--- config.mk ---
export PLATFORM = asap7
export DESIGN_NAME = uart_link_ctrl
export DESIGN_NICKNAME = d
export VERILOG_FILES = /design/src/rtl/uart_link_ctrl.sv
export SDC_FILE = /design/constraint.sdc
export NUM_CORES = 1
export LEC_CHECK = 0
export BUFFER_PORTS_ARGS = -buffer_cell BUFx2_ASAP7_75t_R
export CAP_MARGIN = 20
export CORE_MARGIN = 3
export CORE_UTILIZATION = 30
export CORNER = WC
export DETAILED_ROUTE_END_ITERATION = 16
export PLACE_DENSITY = 0.6
export SLEW_MARGIN = 20
export SYNTH_ARGS = -nofsm -noshare
export SYNTH_HDL_FRONTEND = slang
export SYNTH_SLANG_ARGS = --single-unit
--- constraint.sdc ---
# times in ps, capacitances in fF
create_clock -name i_clk -period 580 [get_ports i_clk]
set_clock_uncertainty 15 [all_clocks]
set_input_delay 0 -clock i_clk [delete_from_list [all_inputs] [get_ports i_clk]]
set_output_delay 0 -clock i_clk [all_outputs]
set_load 1 [all_outputs]
--- src/rtl/uart_link_ctrl.sv ---
// uart_link_ctrl: sequences fifo_tx into the UART transmitter, commits clean
// received frames into fifo_rx and streams fifo_rx to the host (valid/ready).
// Ports:
//   i_clk, i_rst                     clock, synchronous active-high reset
//   i_tx_en, i_rx_en, i_clr_stats    host controls
//   i_tx_empty, i_tx_busy, i_tx_done fifo_tx / transmitter status
//   o_tx_rd_en, o_tx_start           fifo_tx pop, transmitter launch pulses
//   i_rx_full, i_rx_empty            fifo_rx status flags
//   i_rx_done, i_framing_error_flag,
//   i_parity_error_flag              receiver frame-complete and error flags
//   i_rx_fifo_data                   fifo_rx read data (cycle after pop)
//   o_rx_start, o_rx_wr_en, o_rx_rd_en  receiver enable, fifo_rx push/pop
//   o_m_data, o_m_valid, i_m_ready   host byte stream
//   o_tx_timeout_err                 sticky TX watchdog flag
//   o_frame_err_cnt, o_parity_err_cnt, o_overrun_cnt  saturating statistics
module uart_link_ctrl #(
    parameter int data_wd    = 8,
    parameter int cnt_wd     = 16,
    parameter int tx_timeout = 70000
) (
    input  logic               i_clk,
    input  logic               i_rst,
    input  logic               i_tx_en,
    input  logic               i_rx_en,
    input  logic               i_clr_stats,
    input  logic               i_tx_empty,
    input  logic               i_tx_busy,
    input  logic               i_tx_done,
    output logic               o_tx_rd_en,
    output logic               o_tx_start,
    input  logic               i_rx_full,
    input  logic               i_rx_empty,
    input  logic               i_rx_done,
    input  logic               i_framing_error_flag,
    input  logic               i_parity_error_flag,
    input  logic [data_wd-1:0] i_rx_fifo_data,
    output logic               o_rx_start,
    output logic               o_rx_wr_en,
    output logic               o_rx_rd_en,
    output logic [data_wd-1:0] o_m_data,
    output logic               o_m_valid,
    input  logic               i_m_ready,
    output logic               o_tx_timeout_err,
    output logic [cnt_wd-1:0]  o_frame_err_cnt,
    output logic [cnt_wd-1:0]  o_parity_err_cnt,
    output logic [cnt_wd-1:0]  o_overrun_cnt
);

    localparam int WD_W = $clog2(tx_timeout + 1);

    typedef enum logic [1:0] {
        T_IDLE,
        T_LOAD,
        T_WAIT
    } tx_state_t;

    tx_state_t r_tx_state;
    tx_state_t w_tx_state_nxt;

    logic [WD_W-1:0] r_wdog;
    logic            r_tx_start;
    logic            r_tx_timeout_err;
    logic            w_tx_launch;
    logic            w_wdog_expire;
    logic            w_tx_rd_en;
    logic            w_tx_start_nxt;
    logic            w_wdog_load;
    logic            w_wdog_dec;

    assign w_tx_launch   = i_tx_en && !i_tx_empty && !i_tx_busy;
    // Expires on the last watchdog count unless tx_done lands in that cycle.
    assign w_wdog_expire = (r_tx_state == T_WAIT) && !i_tx_done
                           && (r_wdog == WD_W'(1));

    always_ff @(posedge i_clk) begin
        if (i_rst) begin
            r_tx_state <= T_IDLE;
        end else begin
            r_tx_state <= w_tx_state_nxt;
        end
    end

    always_comb begin
        w_tx_state_nxt = r_tx_state;
        unique case (r_tx_state)
            T_IDLE: begin
                if (w_tx_launch) begin
                    w_tx_state_nxt = T_LOAD;
                end
            end
            T_LOAD: begin
                w_tx_state_nxt = T_WAIT;
            end
            T_WAIT: begin
                if (i_tx_done || w_wdog_expire) begin
                    w_tx_state_nxt = T_IDLE;
                end
            end
            default: begin
                w_tx_state_nxt = T_IDLE;
            end
        endcase
    end

    // Pop is combinational so the launch costs no idle cycle; tx_start is
    // registered out of T_LOAD, landing 2 cycles after the pop.
    always_comb begin
        w_tx_rd_en     = 1'b0;
        w_tx_start_nxt = 1'b0;
        w_wdog_load    = 1'b0;
        w_wdog_dec     = 1'b0;
        unique case (r_tx_state)
            T_IDLE: w_tx_rd_en = !i_rst && w_tx_launch;
            T_LOAD: begin
                w_tx_start_nxt = 1'b1;
                w_wdog_load    = 1'b1;
            end
            T_WAIT: w_wdog_dec = (r_wdog != '0);
            default: w_tx_rd_en = 1'b0;
        endcase
    end

    always_ff @(posedge i_clk) begin
        if (i_rst) begin
            r_tx_start       <= 1'b0;
            r_wdog           <= '0;
            r_tx_timeout_err <= 1'b0;
        end else begin
            r_tx_start <= w_tx_start_nxt;
            if (w_wdog_load) begin
                r_wdog <= WD_W'(tx_timeout);
            end else if (w_wdog_dec) begin
                r_wdog <= r_wdog - WD_W'(1);
            end
            if (i_clr_stats) begin
                r_tx_timeout_err <= 1'b0;
            end else if (w_wdog_expire) begin
                r_tx_timeout_err <= 1'b1;
            end
        end
    end

    logic r_rx_start;
    logic w_frame_hit;
    logic w_parity_hit;
    logic w_overrun_hit;
    logic w_rx_wr_en;

    // Framing error outranks parity; overrun only counts otherwise-good frames.
    assign w_frame_hit   = i_rx_done && i_framing_error_flag;
    assign w_parity_hit  = i_rx_done && !i_framing_error_flag
                           && i_parity_error_flag;
    assign w_overrun_hit = i_rx_done && !i_framing_error_flag
                           && !i_parity_error_flag && i_rx_full;
    assign w_rx_wr_en    = !i_rst && i_rx_done && !i_framing_error_flag
                           && !i_parity_error_flag && !i_rx_full;

    always_ff @(posedge i_clk) begin
        if (i_rst) begin
            r_rx_start <= 1'b0;
        end else begin
            r_rx_start <= i_rx_en;
        end
    end

    function automatic logic [cnt_wd-1:0] sat_inc(
        input logic [cnt_wd-1:0] v
    );
        return (&v) ? v : v + cnt_wd'(1);
    endfunction

    logic [cnt_wd-1:0] r_frame_err_cnt;
    logic [cnt_wd-1:0] r_parity_err_cnt;
    logic [cnt_wd-1:0] r_overrun_cnt;

    always_ff @(posedge i_clk) begin
        if (i_rst || i_clr_stats) begin
            r_frame_err_cnt  <= '0;
            r_parity_err_cnt <= '0;
            r_overrun_cnt    <= '0;
        end else begin
            if (w_frame_hit) begin
                r_frame_err_cnt <= sat_inc(r_frame_err_cnt);
            end
            if (w_parity_hit) begin
                r_parity_err_cnt <= sat_inc(r_parity_err_cnt);
            end
            if (w_overrun_hit) begin
                r_overrun_cnt <= sat_inc(r_overrun_cnt);
            end
        end
    end

    logic               r_rd_pend;
    logic               r_m_valid;
    logic [data_wd-1:0] r_m_data;
    logic               w_rx_rd_en;

    // One byte in flight at a time: pop, capture next cycle, hold until taken.
    assign w_rx_rd_en = !i_rst && !i_rx_empty && !r_m_valid && !r_rd_pend;

    always_ff @(posedge i_clk) begin
        if (i_rst) begin
            r_rd_pend <= 1'b0;
            r_m_valid <= 1'b0;
            r_m_data  <= '0;
        end else begin
            r_rd_pend <= w_rx_rd_en;
            if (r_rd_pend) begin
                r_m_data  <= i_rx_fifo_data;
                r_m_valid <= 1'b1;
            end else if (r_m_valid && i_m_ready) begin
                r_m_valid <= 1'b0;
            end
        end
    end

    assign o_tx_rd_en       = w_tx_rd_en;
    assign o_tx_start       = r_tx_start;
    assign o_tx_timeout_err = r_tx_timeout_err;
    assign o_rx_start       = r_rx_start;
    assign o_rx_wr_en       = w_rx_wr_en;
    assign o_rx_rd_en       = w_rx_rd_en;
    assign o_m_data         = r_m_data;
    assign o_m_valid        = r_m_valid;
    assign o_frame_err_cnt  = r_frame_err_cnt;
    assign o_parity_err_cnt = r_parity_err_cnt;
    assign o_overrun_cnt    = r_overrun_cnt;

endmodule
# Word-level counts from Yosys, hierarchy flattened
# Cells that the tools add are included.
classes:
  mux: 10
  n_eq_ne: 5
  reduce_logical: 43
  bitwise_logic: 3
  addsub: 4
ops:
  columns: ["cell", "count"]
  rows:
  - ["adder 16 x 1 -> 16 bit, second input constant", 3]
  - ["AND reduction 16 bit", 3]
  - ["two-way mux 17 bit", 2]
  - ["logical AND 1 bit", 18]
  - ["== test 17 x 1 -> 1 bit, second input constant", 1]
  - ["nonzero test 17 bit", 1]
  - ["subtractor 17 x 1 -> 17 bit, second input constant", 1]
  - ["logical NOT 1 bit", 10]
  - ["AND reduction 2 bit", 4]
  - ["case mux 2 bit (3 select lines)", 1]
  - ["two-way mux 1 bit", 5]
  - ["two-way mux 2 bit", 2]
  - ["nonzero test 2 bit", 2]
  - ["OR reduction 2 bit", 2]
  - ["inverter 1 bit", 3]
  - ["== test 2 x 1 -> 1 bit, second input constant", 1]
  - ["== test 2 bit, second input constant", 1]
  - ["logical NOT 2 bit", 1]
  - ["logical OR 1 bit", 2]
  - ["!= test 2 x 1 -> 1 bit, second input constant", 1]
  - ["!= test 2 bit, second input constant", 1]
word_totals:
  elab_cells: 77
  regBits: 80
  inputBits: 22
  out_inout_bits: 63

# Depth between registers and ports, before layout
# Gate-level depths: netlist of the first run.
depth:
  depth_word: 6
  mapped_depth: 8
  depth_no_buf: 5

# Worst setup path before layout of the first run
# Ideal clock, no wire load.
synth_path:
  path_type: "register to register"
  startpoint: "reg r_overrun_cnt[0], in the netlist o_overrun_cnt[0]"
  endpoint: "reg r_overrun_cnt[14], in the netlist o_overrun_cnt[14]"
  setup_ps: 7.9
  arrival_time_ps: 506.7
  stages_incl_launch_ff: 9
  setup_slack_ps: 50.4
  period_less_slack_ps: 529.6
  path_buffers: 3
  required_ps: 557.1
  path_cell_list: "DFFHQNx1 BUFx6f OR5x2 OR4x2 OR2x2 BUFx6f OR5x1 OA211x2 BUFx6f"
synth_between:
  elab_chain_cells: 3
  word_cells_on_any_way: 4
  cone_classes: "add/sub (1); bitwise (1); reduce/logical (2)"
synth_lines:
  columns: ["item", "line", "source"]
  rows:
  - ["from (decl)", "174", "logic [cnt_wd-1:0] r_overrun_cnt;"]
  - ["from (signal assigned)", "189", "r_overrun_cnt <= sat_inc(r_overrun_cnt);"]
  - ["parallel branches: the longest is 3 deep, another holds adder 16 x 1 -> 16 bit", null, null]
# Parallel ways; which one is timed is not known.
# A chain may end at the register's enable or synchronous reset.

# Worst setup path in the final report of the first run
layout_path:
  startpoint: "reg r_overrun_cnt[1], in the netlist o_overrun_cnt[1]"
  endpoint: "reg r_overrun_cnt[14], in the netlist o_overrun_cnt[14]"
# The elaborated chain is that of the path after synthesis.

==> reports/qor.yml, run 1 <==
count_of_distinct_cell_types_in_the_synthesized_netlist: 26
drv_cap: 0
dr_pass1_iterations: 4
clock-root-buffer: "BUFx4"
main_area_contributors_after_synthesis: "DFFHQNx1, INVx1, XNOR2x2, OAI21x1, AND3x1"
holdWs_ps: 8.59
timing_hold_violations_final: 0
share_of_layout_cells_above_drive_strength_1_pct: 43.3
grt_start_max_net_pins: 22
global_route.usage.total_pct: 4.10
via_count: 4225
synthesis.nets: 479
cp_data_required_time_ps: 654
netlist_instances: 457
busiest_metal_layer_after_global_routing: "M2"
p_leak_nw: 997
cts_buffers: 9
worst_path_largest_cell_delay_ps: 106
library_cell_contributing_the_largest_single_delay_on_the_critical_path: "DFFHQNx1"
dp_hpwl_um: 1000
final_min_period_over_clock_period_pct: 87.2
placement.setup.worst_slack_ps: 79.2
maxClockFrequency_ghz: 1.98
cts_setup_buffers: 0
run_status: "finished clean"
timing_worst_slew_pin_value_ps: 227
power_density_nw_per_um2: 3330
grt_first_pass_wirelength_um: 2090
gpl.final_weighted_congestion: 0.514
nets: 611
ys.warnings.count: 1
synth.top_cell.area_share_pct: 40.3
finalSetupViolations: 0
slew_violations: 0
synthToLayoutAreaGrowth_pct: 22.9
initial_utilization_pct: 31.0
via_count_of_the_first_global_routing_pass: 4108
combinationalPowerShare_pct: 11.0
cts_tree: "done"
sequentialPowerShare_pct: 56.3
post_cts_resize_count: 0
pin_count: 85
routed_wl_um: 1320
detailedRoute.firstIterationViolations: 94
total_power_uw: 237
clkTransAtPathRegs_ps: 36
switching_share_of_power_pct: 24.0
setup_tns_ps: 0
internal_power_uw: 179
critical_path.n_buffers_inverters: 0
synth_seq_cells: 80
critPathKind: "flip-flop to flip-flop"
grt_use_m2_pct: 8.43
clk-insertion-delay-late_ps: 93
cp-start-kind: "flip-flop"
hold_path_class: "input port to flip-flop"
port_buffers: 84
power.clock.fraction_pct: 32.7
netlist.top_cell.by_area: "DFFHQNx1"
syn_avg_cell_area_um2: 0.127
design.die.area_um2: 396
floorplan.die.height_um: 19.9
detail_route.drc_violations: 0
cts.sinks: 80
worst_path_top_cell_family_by_delay: "simple AND/OR/NAND/NOR gates"
synthesis.area_um2: 57.9
chipWidth_um: 19.9
rsz0062_at_grt: "no"
final.setup.worst_slack_ps: 74.2
worstPathCellList: "OR5x2, OR4x2, OR2x2, OR5x1, OA211x2"
cp.arrival_ps: 580
routedWlPerCell_um: 1.91
design.core.area_um2: 187
grt_m4_use_pct: 2.94
total_switching_power_uw: 56.8
cts-root-to-sink-buffers: 2
synth-seq-area-share_pct: 40.3
m3_usage_pct: 7.72
irDropWorstVdd_uv: 977
max_slew_margin_pct: 29.1
vias_per_instance: 6.10
number_of_antenna_cells_inserted: 0
route.antenna.remaining_nets: 0
fin_crit_ps: 506
critical_path.endpoint_type: "flip-flop"
num_rows: 50
path_max_fanout: 6
cts_max_level: 3
grt_overflow_total: 0
-- final cells by class --
type,instances,area [um2]
tap,100,2.92
inverter,78,3.41
timing repair buffer,157,11.6
clock inverter,2,0.146
fill,908,116
sequential,80,23.3
multi-input combinational,263,28.3
clock buffer,13,1.43
-- placed cells by master, fill, tap and decap left out, drive strengths merged, types with 12 or more instances in the layout --
master / synthesis / routed
BUF: 36 / 170
DFFHQN: 80 / 80
INV: 78 / 80
AND3: 28 / 28
OAI21: 24 / 24
AND2: 22 / 22
XNOR2: 21 / 21
NAND2: 20 / 20
OA211: 19 / 19
AOI21: 18 / 18
AND4: 16 / 16
OR3: 16 / 16
OR4: 12 / 12
-- power by group through the flow --
stage | registers [mW] | clock network (mW) | logic [mW]
finish | 0.133 | 0.0773 | 0.0260
global route | 0.133 | 0.0839 | 0.0277
CTS | 0.133 | 0.0795 | 0.0256
detailed placement | 0.138 | 0 | 0.0202
global placement | 0.138 | 0 | 0.0200
floorplan | 0.138 | 0 | 0.0160
-- synthesized netlist by cell type (all sizes together) --
cell	count
OA21	8
OR5	10
OA211	19
XNOR2	21
AND5	9
OR3	16
BUF	36
NOR3	5
NAND3	2
DFFHQN	80
INV	78
AND2	22
OR4	12
NOR2	11
AND3	28
XOR2	4
OAI21	24
AO21	9
AOI21	18
NAND2	20
AND4	16
OR2	9
-- sequential cells by signal, summed over array words and instances (netlist names) --
signal,count
o_tx_timeout_err,1
o_rx_start,1
o_parity_err_cnt,16
o_m_valid,1
r_wdog,17
o_overrun_cnt,16
r_rd_pend,1
o_m_data,8
o_frame_err_cnt,16
o_tx_start,1
r_tx_state,2
-- routing by layer --
| metal | wire length (um) | up-vias |
|---|---|---|
| M1 | - | 1784 |
| M4 | 169 | 45 |
| M5 | 37 | 0 |
| M7 | 0 | - |
| M2 | 518 | 2212 |
| M3 | 597 | 184 |
| M6 | 0 | 0 |
-- worst register-to-register path, stage delays in order, from the launching register on --
cell	delay [ps]
DFFHQNx1	106
OR5x2	100
OR4x2	86
OR2x2	57
OR5x1	84
OA211x2	54
-- stage by stage --
step	utilization, %	cells	area (um2)
3_3_place_gp	34.6	613	64.6
5_1_grt	38.1	693	71.1
6_report	38.1	693	71.1
3_5_place_dp	34.6	613	64.6
4_1_cts	37.9	689	70.7
2_1_floorplan	-	457	57.9
-- cells by family (layout without fill, tap and decap cells) --
| kind of cell | count (synthesis) | count (layout) | synth area share [%] |
|---|---|---|---|
| and+or+nand+nor | 160 | 160 | 26.9 |
| buffers and inverters | 114 | 250 | 10.8 |
| DFF | 80 | 80 | 40.3 |
| AOI/OAI and AO/OA | 78 | 78 | 15.1 |
| xor gates and xnor gates | 25 | 25 | 6.93 |
-- path summary, 6_finish.rpt --
path	cells past startpoint	end	slack, ps	startpoint
hold / removal	6	o_frame_err_cnt[0]	9	i_clr_stats
hold reg to reg	1	o_parity_err_cnt[14]	69	o_parity_err_cnt[15]
setup reg to reg	5	o_overrun_cnt[14]	74	o_overrun_cnt[1]
setup / recovery	5	o_overrun_cnt[14]	74	o_overrun_cnt[1]
-- what timing repair did --
item | CTS | global route
endpoints found under the hold margin | 30 | 2
hold buffers | 61 | 2
setup endpoints to repair | 0 | 0
Power figures use the tool's default switching activity.
==> run 2: changes to the inputs <==
==> constraint.sdc (replaced) <==
# times in ps, capacitances in fF
create_clock -name i_clk -period 620 [get_ports i_clk]
set_clock_uncertainty 15 [all_clocks]
set_input_delay 124 -clock i_clk [delete_from_list [all_inputs] [get_ports i_clk]]
set_output_delay 124 -clock i_clk [all_outputs]
set_load 1 [all_outputs]
==> reports/qor.yml, run 2 (synthesis gave the netlist of run 1 again) <==
clock-root-buffer: "BUFx4"
synthToLayoutAreaGrowth_pct: 15.5
post_cts_resize_count: 0  # unchanged
number_of_antenna_cells_inserted: 0  # unchanged
global_route.usage.total_pct: 3.93  # -0.18 points
rsz0062_at_grt: "no"
regMostFlops: "r_wdog"
dp_cells: 614  # +0.16%
cts-root-to-sink-buffers: 2  # unchanged
total_switching_power_uw: 52.1  # -8.3%
finalSetupViolations: 0  # unchanged
dr_pass1_iterations: 3  # -1
vias_per_instance: 6.22  # +1.9%
p_leak_nw: 926  # -7.1%
run_status: "finished clean"
nets: 549  # -10%
fin_crit_ps: 532  # +26.1 ps
hold_path_class: "input port to flip-flop"
share_of_layout_cells_above_drive_strength_1_pct: 36.8  # -6.5 points
setup_tns_ps: 0  # unchanged
cp.arrival_ps: 592  # +12 ps
timing_hold_violations_final: 0  # unchanged
worst_path_largest_cell_delay_ps: 120  # +13 ps
num_rows: 50  # unchanged
worstPathCellList: "OR5x2, OR4x2, OAI21x1, OR3x1, AND3x1"
detailedRoute.firstIterationViolations: 75  # -20%
design.die.area_um2: 396  # unchanged
timing_worst_slew_pin_value_ps: 177  # -50.5 ps
irDropWorstVdd_uv: 991  # +1.4%
clkTransAtPathRegs_ps: 37  # +2 ps
slew_violations: 0  # unchanged
gpl.final_weighted_congestion: 0.520  # +1.2%
power.clock.fraction_pct: 35.9  # +3.2 points
route.antenna.remaining_nets: 0  # unchanged
via_count: 3928  # -7.0%
grt_overflow_total: 0  # unchanged
library_cell_contributing_the_largest_single_delay_on_the_critical_path: "DFFHQNx1"
combinationalPowerShare_pct: 8.8  # -2.2 points
clk-insertion-delay-late_ps: 94  # about the same
max_slew_margin_pct: 44.8  # +16 points
critical_path.endpoint_type: "flip-flop"
final_common_cell: "BUFx2"
power_density_nw_per_um2: 3360  # +0.94%
initial_utilization_pct: 31.0  # unchanged
largest_reg_flops: 17  # unchanged
path_max_fanout: 14  # +8
critPathKind: "flip-flop to flip-flop"
grt_start_max_net_pins: 21  # -4.5%
detail_route.drc_violations: 0  # unchanged
final.setup.worst_slack_ps: 88.0  # +13.9 ps
total_power_uw: 224  # -5.1%
chipWidth_um: 19.9  # unchanged
internal_power_uw: 171  # -4.1%
cts_buffers: 9  # unchanged
dp_hpwl_um: 1010  # +0.71%
cts.sinks: 80  # unchanged
maxClockFrequency_ghz: 1.88  # -4.9%
cts_hold_buffers: 0  # -100%
cp-start-kind: "flip-flop"
cp_data_required_time_ps: 680  # +26 ps
cts_max_level: 3  # unchanged
routed_wl_um: 1280  # -3.1%
placement.setup.worst_slack_ps: 92.0  # +12.8 ps
sequentialPowerShare_pct: 55.4  # -0.9 points
switching_share_of_power_pct: 23.2  # -0.79 points
drv_cap: 0  # unchanged
cts_tree: "done"
via_count_of_the_first_global_routing_pass: 3802  # -7.4%
pin_count: 85  # unchanged
layout.cells.most_common_list: "BUFx2, DFFHQNx1, INVx1"
finish.cell_count_without_fillers: 632  # -8.8%
final_min_period_over_clock_period_pct: 85.8  # -1.4 points
design.core.area_um2: 187  # unchanged
cts_setup_buffers: 0  # unchanged
routedWlPerCell_um: 2.03  # +6.3%
floorplan.die.height_um: 19.9  # unchanged
port_buffers: 84  # unchanged
grt_first_pass_wirelength_um: 1970  # -5.4%
## run 2: power groups by stage
stage | Clock (mW) | Sequential, mW | Combinational, mW
3_5_place_dp | 0 | 0.129 | 0.0196
5_1_grt | 0.0865 | 0.124 | 0.0210
3_3_place_gp | 0 | 0.129 | 0.0194
6_report | 0.0805 | 0.124 | 0.0197
4_1_cts | 0.0829 | 0.124 | 0.0196
2_1_floorplan | 0 | 0.129 | 0.0150
## run 2: worst paths after layout
path	from	end	slack (ps)	depth (start not counted)
hold reg to reg	o_tx_timeout_err	o_tx_timeout_err	64	1
hold / removal	i_rst	o_m_valid	41	2
setup reg to reg	o_overrun_cnt[0]	o_overrun_cnt[8]	88	5
setup / recovery	o_overrun_cnt[0]	o_overrun_cnt[8]	88	5
## run 2: through the flow
step | area [um2] | util (%) | hold slack (ps)
final | 66.8 | 35.8 | 41.3
after global routing | 66.8 | 35.8 | 32.9
after CTS | 66.6 | 35.7 | 36.8
after detailed placement | 64.7 | 34.7 | 65.4
after global placement | 64.7 | 34.7 | 65.6
after floorplan | 57.9 | - | 61.3
## run 2: worst max-delay path: cells and delay by family, from the launching register on
family             cells  cell delay (ps)
and+or+nand+nor        4              284
DFF                    1              120
AOI/OAI and AO/OA      1               92
## run 2: area by class of cell
cell class	instances	area, um2
clock buffer	15	1.75
clock inverter	1	0.0729
fill	905	120
inverter	78	3.41
multi-input combinational	263	28.3
sequential	80	23.3
tap	100	2.92
timing repair buffer	95	7.06
## run 2: metal layers
| metal | track usage [%] | vias up | wire [um] |
|---|---|---|---|
| M6 | 0 | 0 | 0 |
| M5 | 0.895 | 0 | 36 |
| M2 | 8.12 | 2053 | 516 |
| M1 | - | 1661 | - |
| M3 | 7.00 | 174 | 548 |
| M4 | 3.33 | 40 | 179 |
| M7 | 0 | - | 0 |
==> run 3: changes to the inputs <==
--- a/config.mk
+++ b/config.mk
@@ -8,10 +8,10 @@
 export BUFFER_PORTS_ARGS = -buffer_cell BUFx2_ASAP7_75t_R
 export CAP_MARGIN = 20
 export CORE_MARGIN = 3
-export CORE_UTILIZATION = 30
+export CORE_UTILIZATION = 45
 export CORNER = WC
 export DETAILED_ROUTE_END_ITERATION = 16
-export PLACE_DENSITY = 0.6
+export PLACE_DENSITY = 0.78
 export SLEW_MARGIN = 20
 export SYNTH_ARGS = -nofsm -noshare
 export SYNTH_HDL_FRONTEND = slang
==> reports/qor.yml, run 3 (synthesis gave the netlist of run 1 again) <==
finalSetupViolations: 0  # unchanged
via_count: 3921  # -0.18%
grt_overflow_total: 0  # unchanged
worst-r2r-setup-slack_ps: 88  # about the same
cts_setup_buffers: 0  # unchanged
timing_worst_slew_pin_value_ps: 180  # +3.03 ps
num_rows: 41  # -18%
cts_max_level: 3  # unchanged
cp.arrival_ps: 591  # about the same
critPathKind: "flip-flop to flip-flop"
m3RoutedLength_um: 508  # -7.3%
cts-root-to-sink-buffers: 2  # unchanged
hp-start: "i_rx_en"
dr_pass1_iterations: 4  # +1
cp-start-kind: "flip-flop"
wl_m4_um: 153  # -15%
number_of_antenna_cells_inserted: 0  # unchanged
detail_route.drc_violations: 0  # unchanged
final_common_cell: "BUFx2"
routedWlPerCell_um: 1.96  # -3.3%
clock-root-buffer: "BUFx4"
largest_reg_flops: 17  # unchanged
final-seq-area_um2: 23.3  # unchanged
cts_buffers: 9  # unchanged
port_buffers: 84  # unchanged
irDropWorstVdd_uv: 2500  # +150%
rr_endpoint: "o_overrun_cnt[8]"
fillers: 612  # -32%
post_cts_resize_count: 0  # unchanged
slew_violations: 0  # unchanged
r2r_cells: 5  # unchanged
dp_hpwl_um: 935  # -7.3%
max_slew_margin_pct: 43.9  # -0.95 points
cp_data_required_time_ps: 678  # -2 ps
pin_count: 85  # unchanged
routed_wl_um: 1190  # -7.3%
regMostFlops: "r_wdog"
path_max_fanout: 14  # unchanged
maxClockFrequency_ghz: 1.88  # about the same
finalInstanceArea_um2: 65.7  # -1.7%
floorplan.die.height_um: 17.3  # -13%
critical_path.endpoint_type: "flip-flop"
layout.cells.most_common_list: "BUFx2, DFFHQNx1, INVx1"
global_route.usage.total_pct: 4.79  # +0.86 points
clk-insertion-delay-late_ps: 93  # about the same
worstHoldPathCells: 2  # unchanged
synthToLayoutAreaGrowth_pct: 13.5
vias_per_instance: 6.47  # +4.1%
gpl.final_weighted_congestion: 0.541  # +4.0%
place_area_um2: 63.8  # -1.5%
cts.sinks: 80  # unchanged
run_status: "finished clean"
grt_start_max_net_pins: 43  # +100%
share_of_layout_cells_above_drive_strength_1_pct: 35.9  # -0.96 points
cts_tree: "done"
fin_crit_ps: 532  # +0.527 ps
multi_input_area_um2: 28.3  # unchanged
route.antenna.remaining_nets: 0  # unchanged
drv_cap: 0  # unchanged
rsz0062_at_grt: "no"
initial_utilization_pct: 46.3  # +15 points
grt_first_pass_wirelength_um: 1880  # -4.6%
whs_endpoint: "o_rx_start"
setup_tns_ps: 0  # unchanged
cts_hold_buffers: 0  # unchanged
via_count_of_the_first_global_routing_pass: 3760  # -1.1%
clkTransAtPathRegs_ps: 36  # -2 ps
chipWidth_um: 17.3  # -13%
timing.rr.start: "o_overrun_cnt[0]"
routedLengthm2_um: 478  # -7.4%
nets: 541  # -1.5%
design.core.area_um2: 125  # -33%
detailedRoute.firstIterationViolations: 125  # +67%
p_leak_nw: 913  # -1.4%
design.die.area_um2: 301  # -24%
final_min_period_over_clock_period_pct: 85.9  # about the same
timing_hold_violations_final: 0  # unchanged
power_density_nw_per_um2: 3420  # +2.0%
hold_path_class: "input port to flip-flop"
-- run 3: changes by cell type in the layout (fill, tap and decap cells not counted), sizes merged --
cell,before,now
BUF,110,103
INV,79,78
-- run 3: final cells by class --
class,count,area share [%]
Clock buffer,16,2.91
Inverter,78,5.19
Multi-Input combinational cell,263,43.1
Sequential cell,80,35.5
Tap cell,82,3.64
Timing Repair Buffer,87,9.68
-- run 3: worst max path at each step --
stage | start | to | slack (ps) | cells after the start
floorplan | o_overrun_cnt[0] | o_overrun_cnt[14] | 90 | 8
global placement | o_overrun_cnt[0] | o_overrun_cnt[8] | 99 | 5
detailed placement | o_overrun_cnt[0] | o_overrun_cnt[8] | 91 | 5
CTS | o_overrun_cnt[0] | o_overrun_cnt[8] | 90 | 5
global route | o_overrun_cnt[0] | o_overrun_cnt[8] | 75 | 5
finish | o_overrun_cnt[0] | o_overrun_cnt[8] | 88 | 5
-- run 3: worst max-delay path: stages, from the launching register on --
cell,delay [ps]
DFFHQNx1,119
OR5x2,99
OR4x2,85
OAI21x1,93
OR3x1,60
AND3x1,39
-- run 3: per-stage QoR --
step	cells	power, mW	util [%]	setup slack [ps]	hold WS, ps
after floorplan	457	0.144	-	90.4	61.3
after global placement	590	0.148	51.0	99.0	65.3
after detailed placement	590	0.148	51.0	91.0	65.8
after CTS	606	0.227	52.6	89.5	39.4
after global routing	606	0.231	52.6	75.0	34.0
final	606	0.225	52.6	87.5	42.2
-- run 3: where the power goes --
part	switching (mW)	total (mW)	internal [mW]
clock network	0.0395	0.0818	0.0423
logic	0.0100	0.0188	0.00808
registers	0.00176	0.124	0.122
-- run 3: per-layer routing --
| metal | GRT usage [%] | vias to the layer above | part of all wire [%] |
|---|---|---|---|
| M1 | - | 1645 | - |
| M2 | 10.3 | 2054 | 40 |
| M3 | 8.43 | 185 | 43 |
| M4 | 3.46 | 37 | 13 |
| M5 | 1.41 | 0 | 4.0 |
| M6 | 0 | 0 | 0 |
| M7 | 0 | - | 0 |
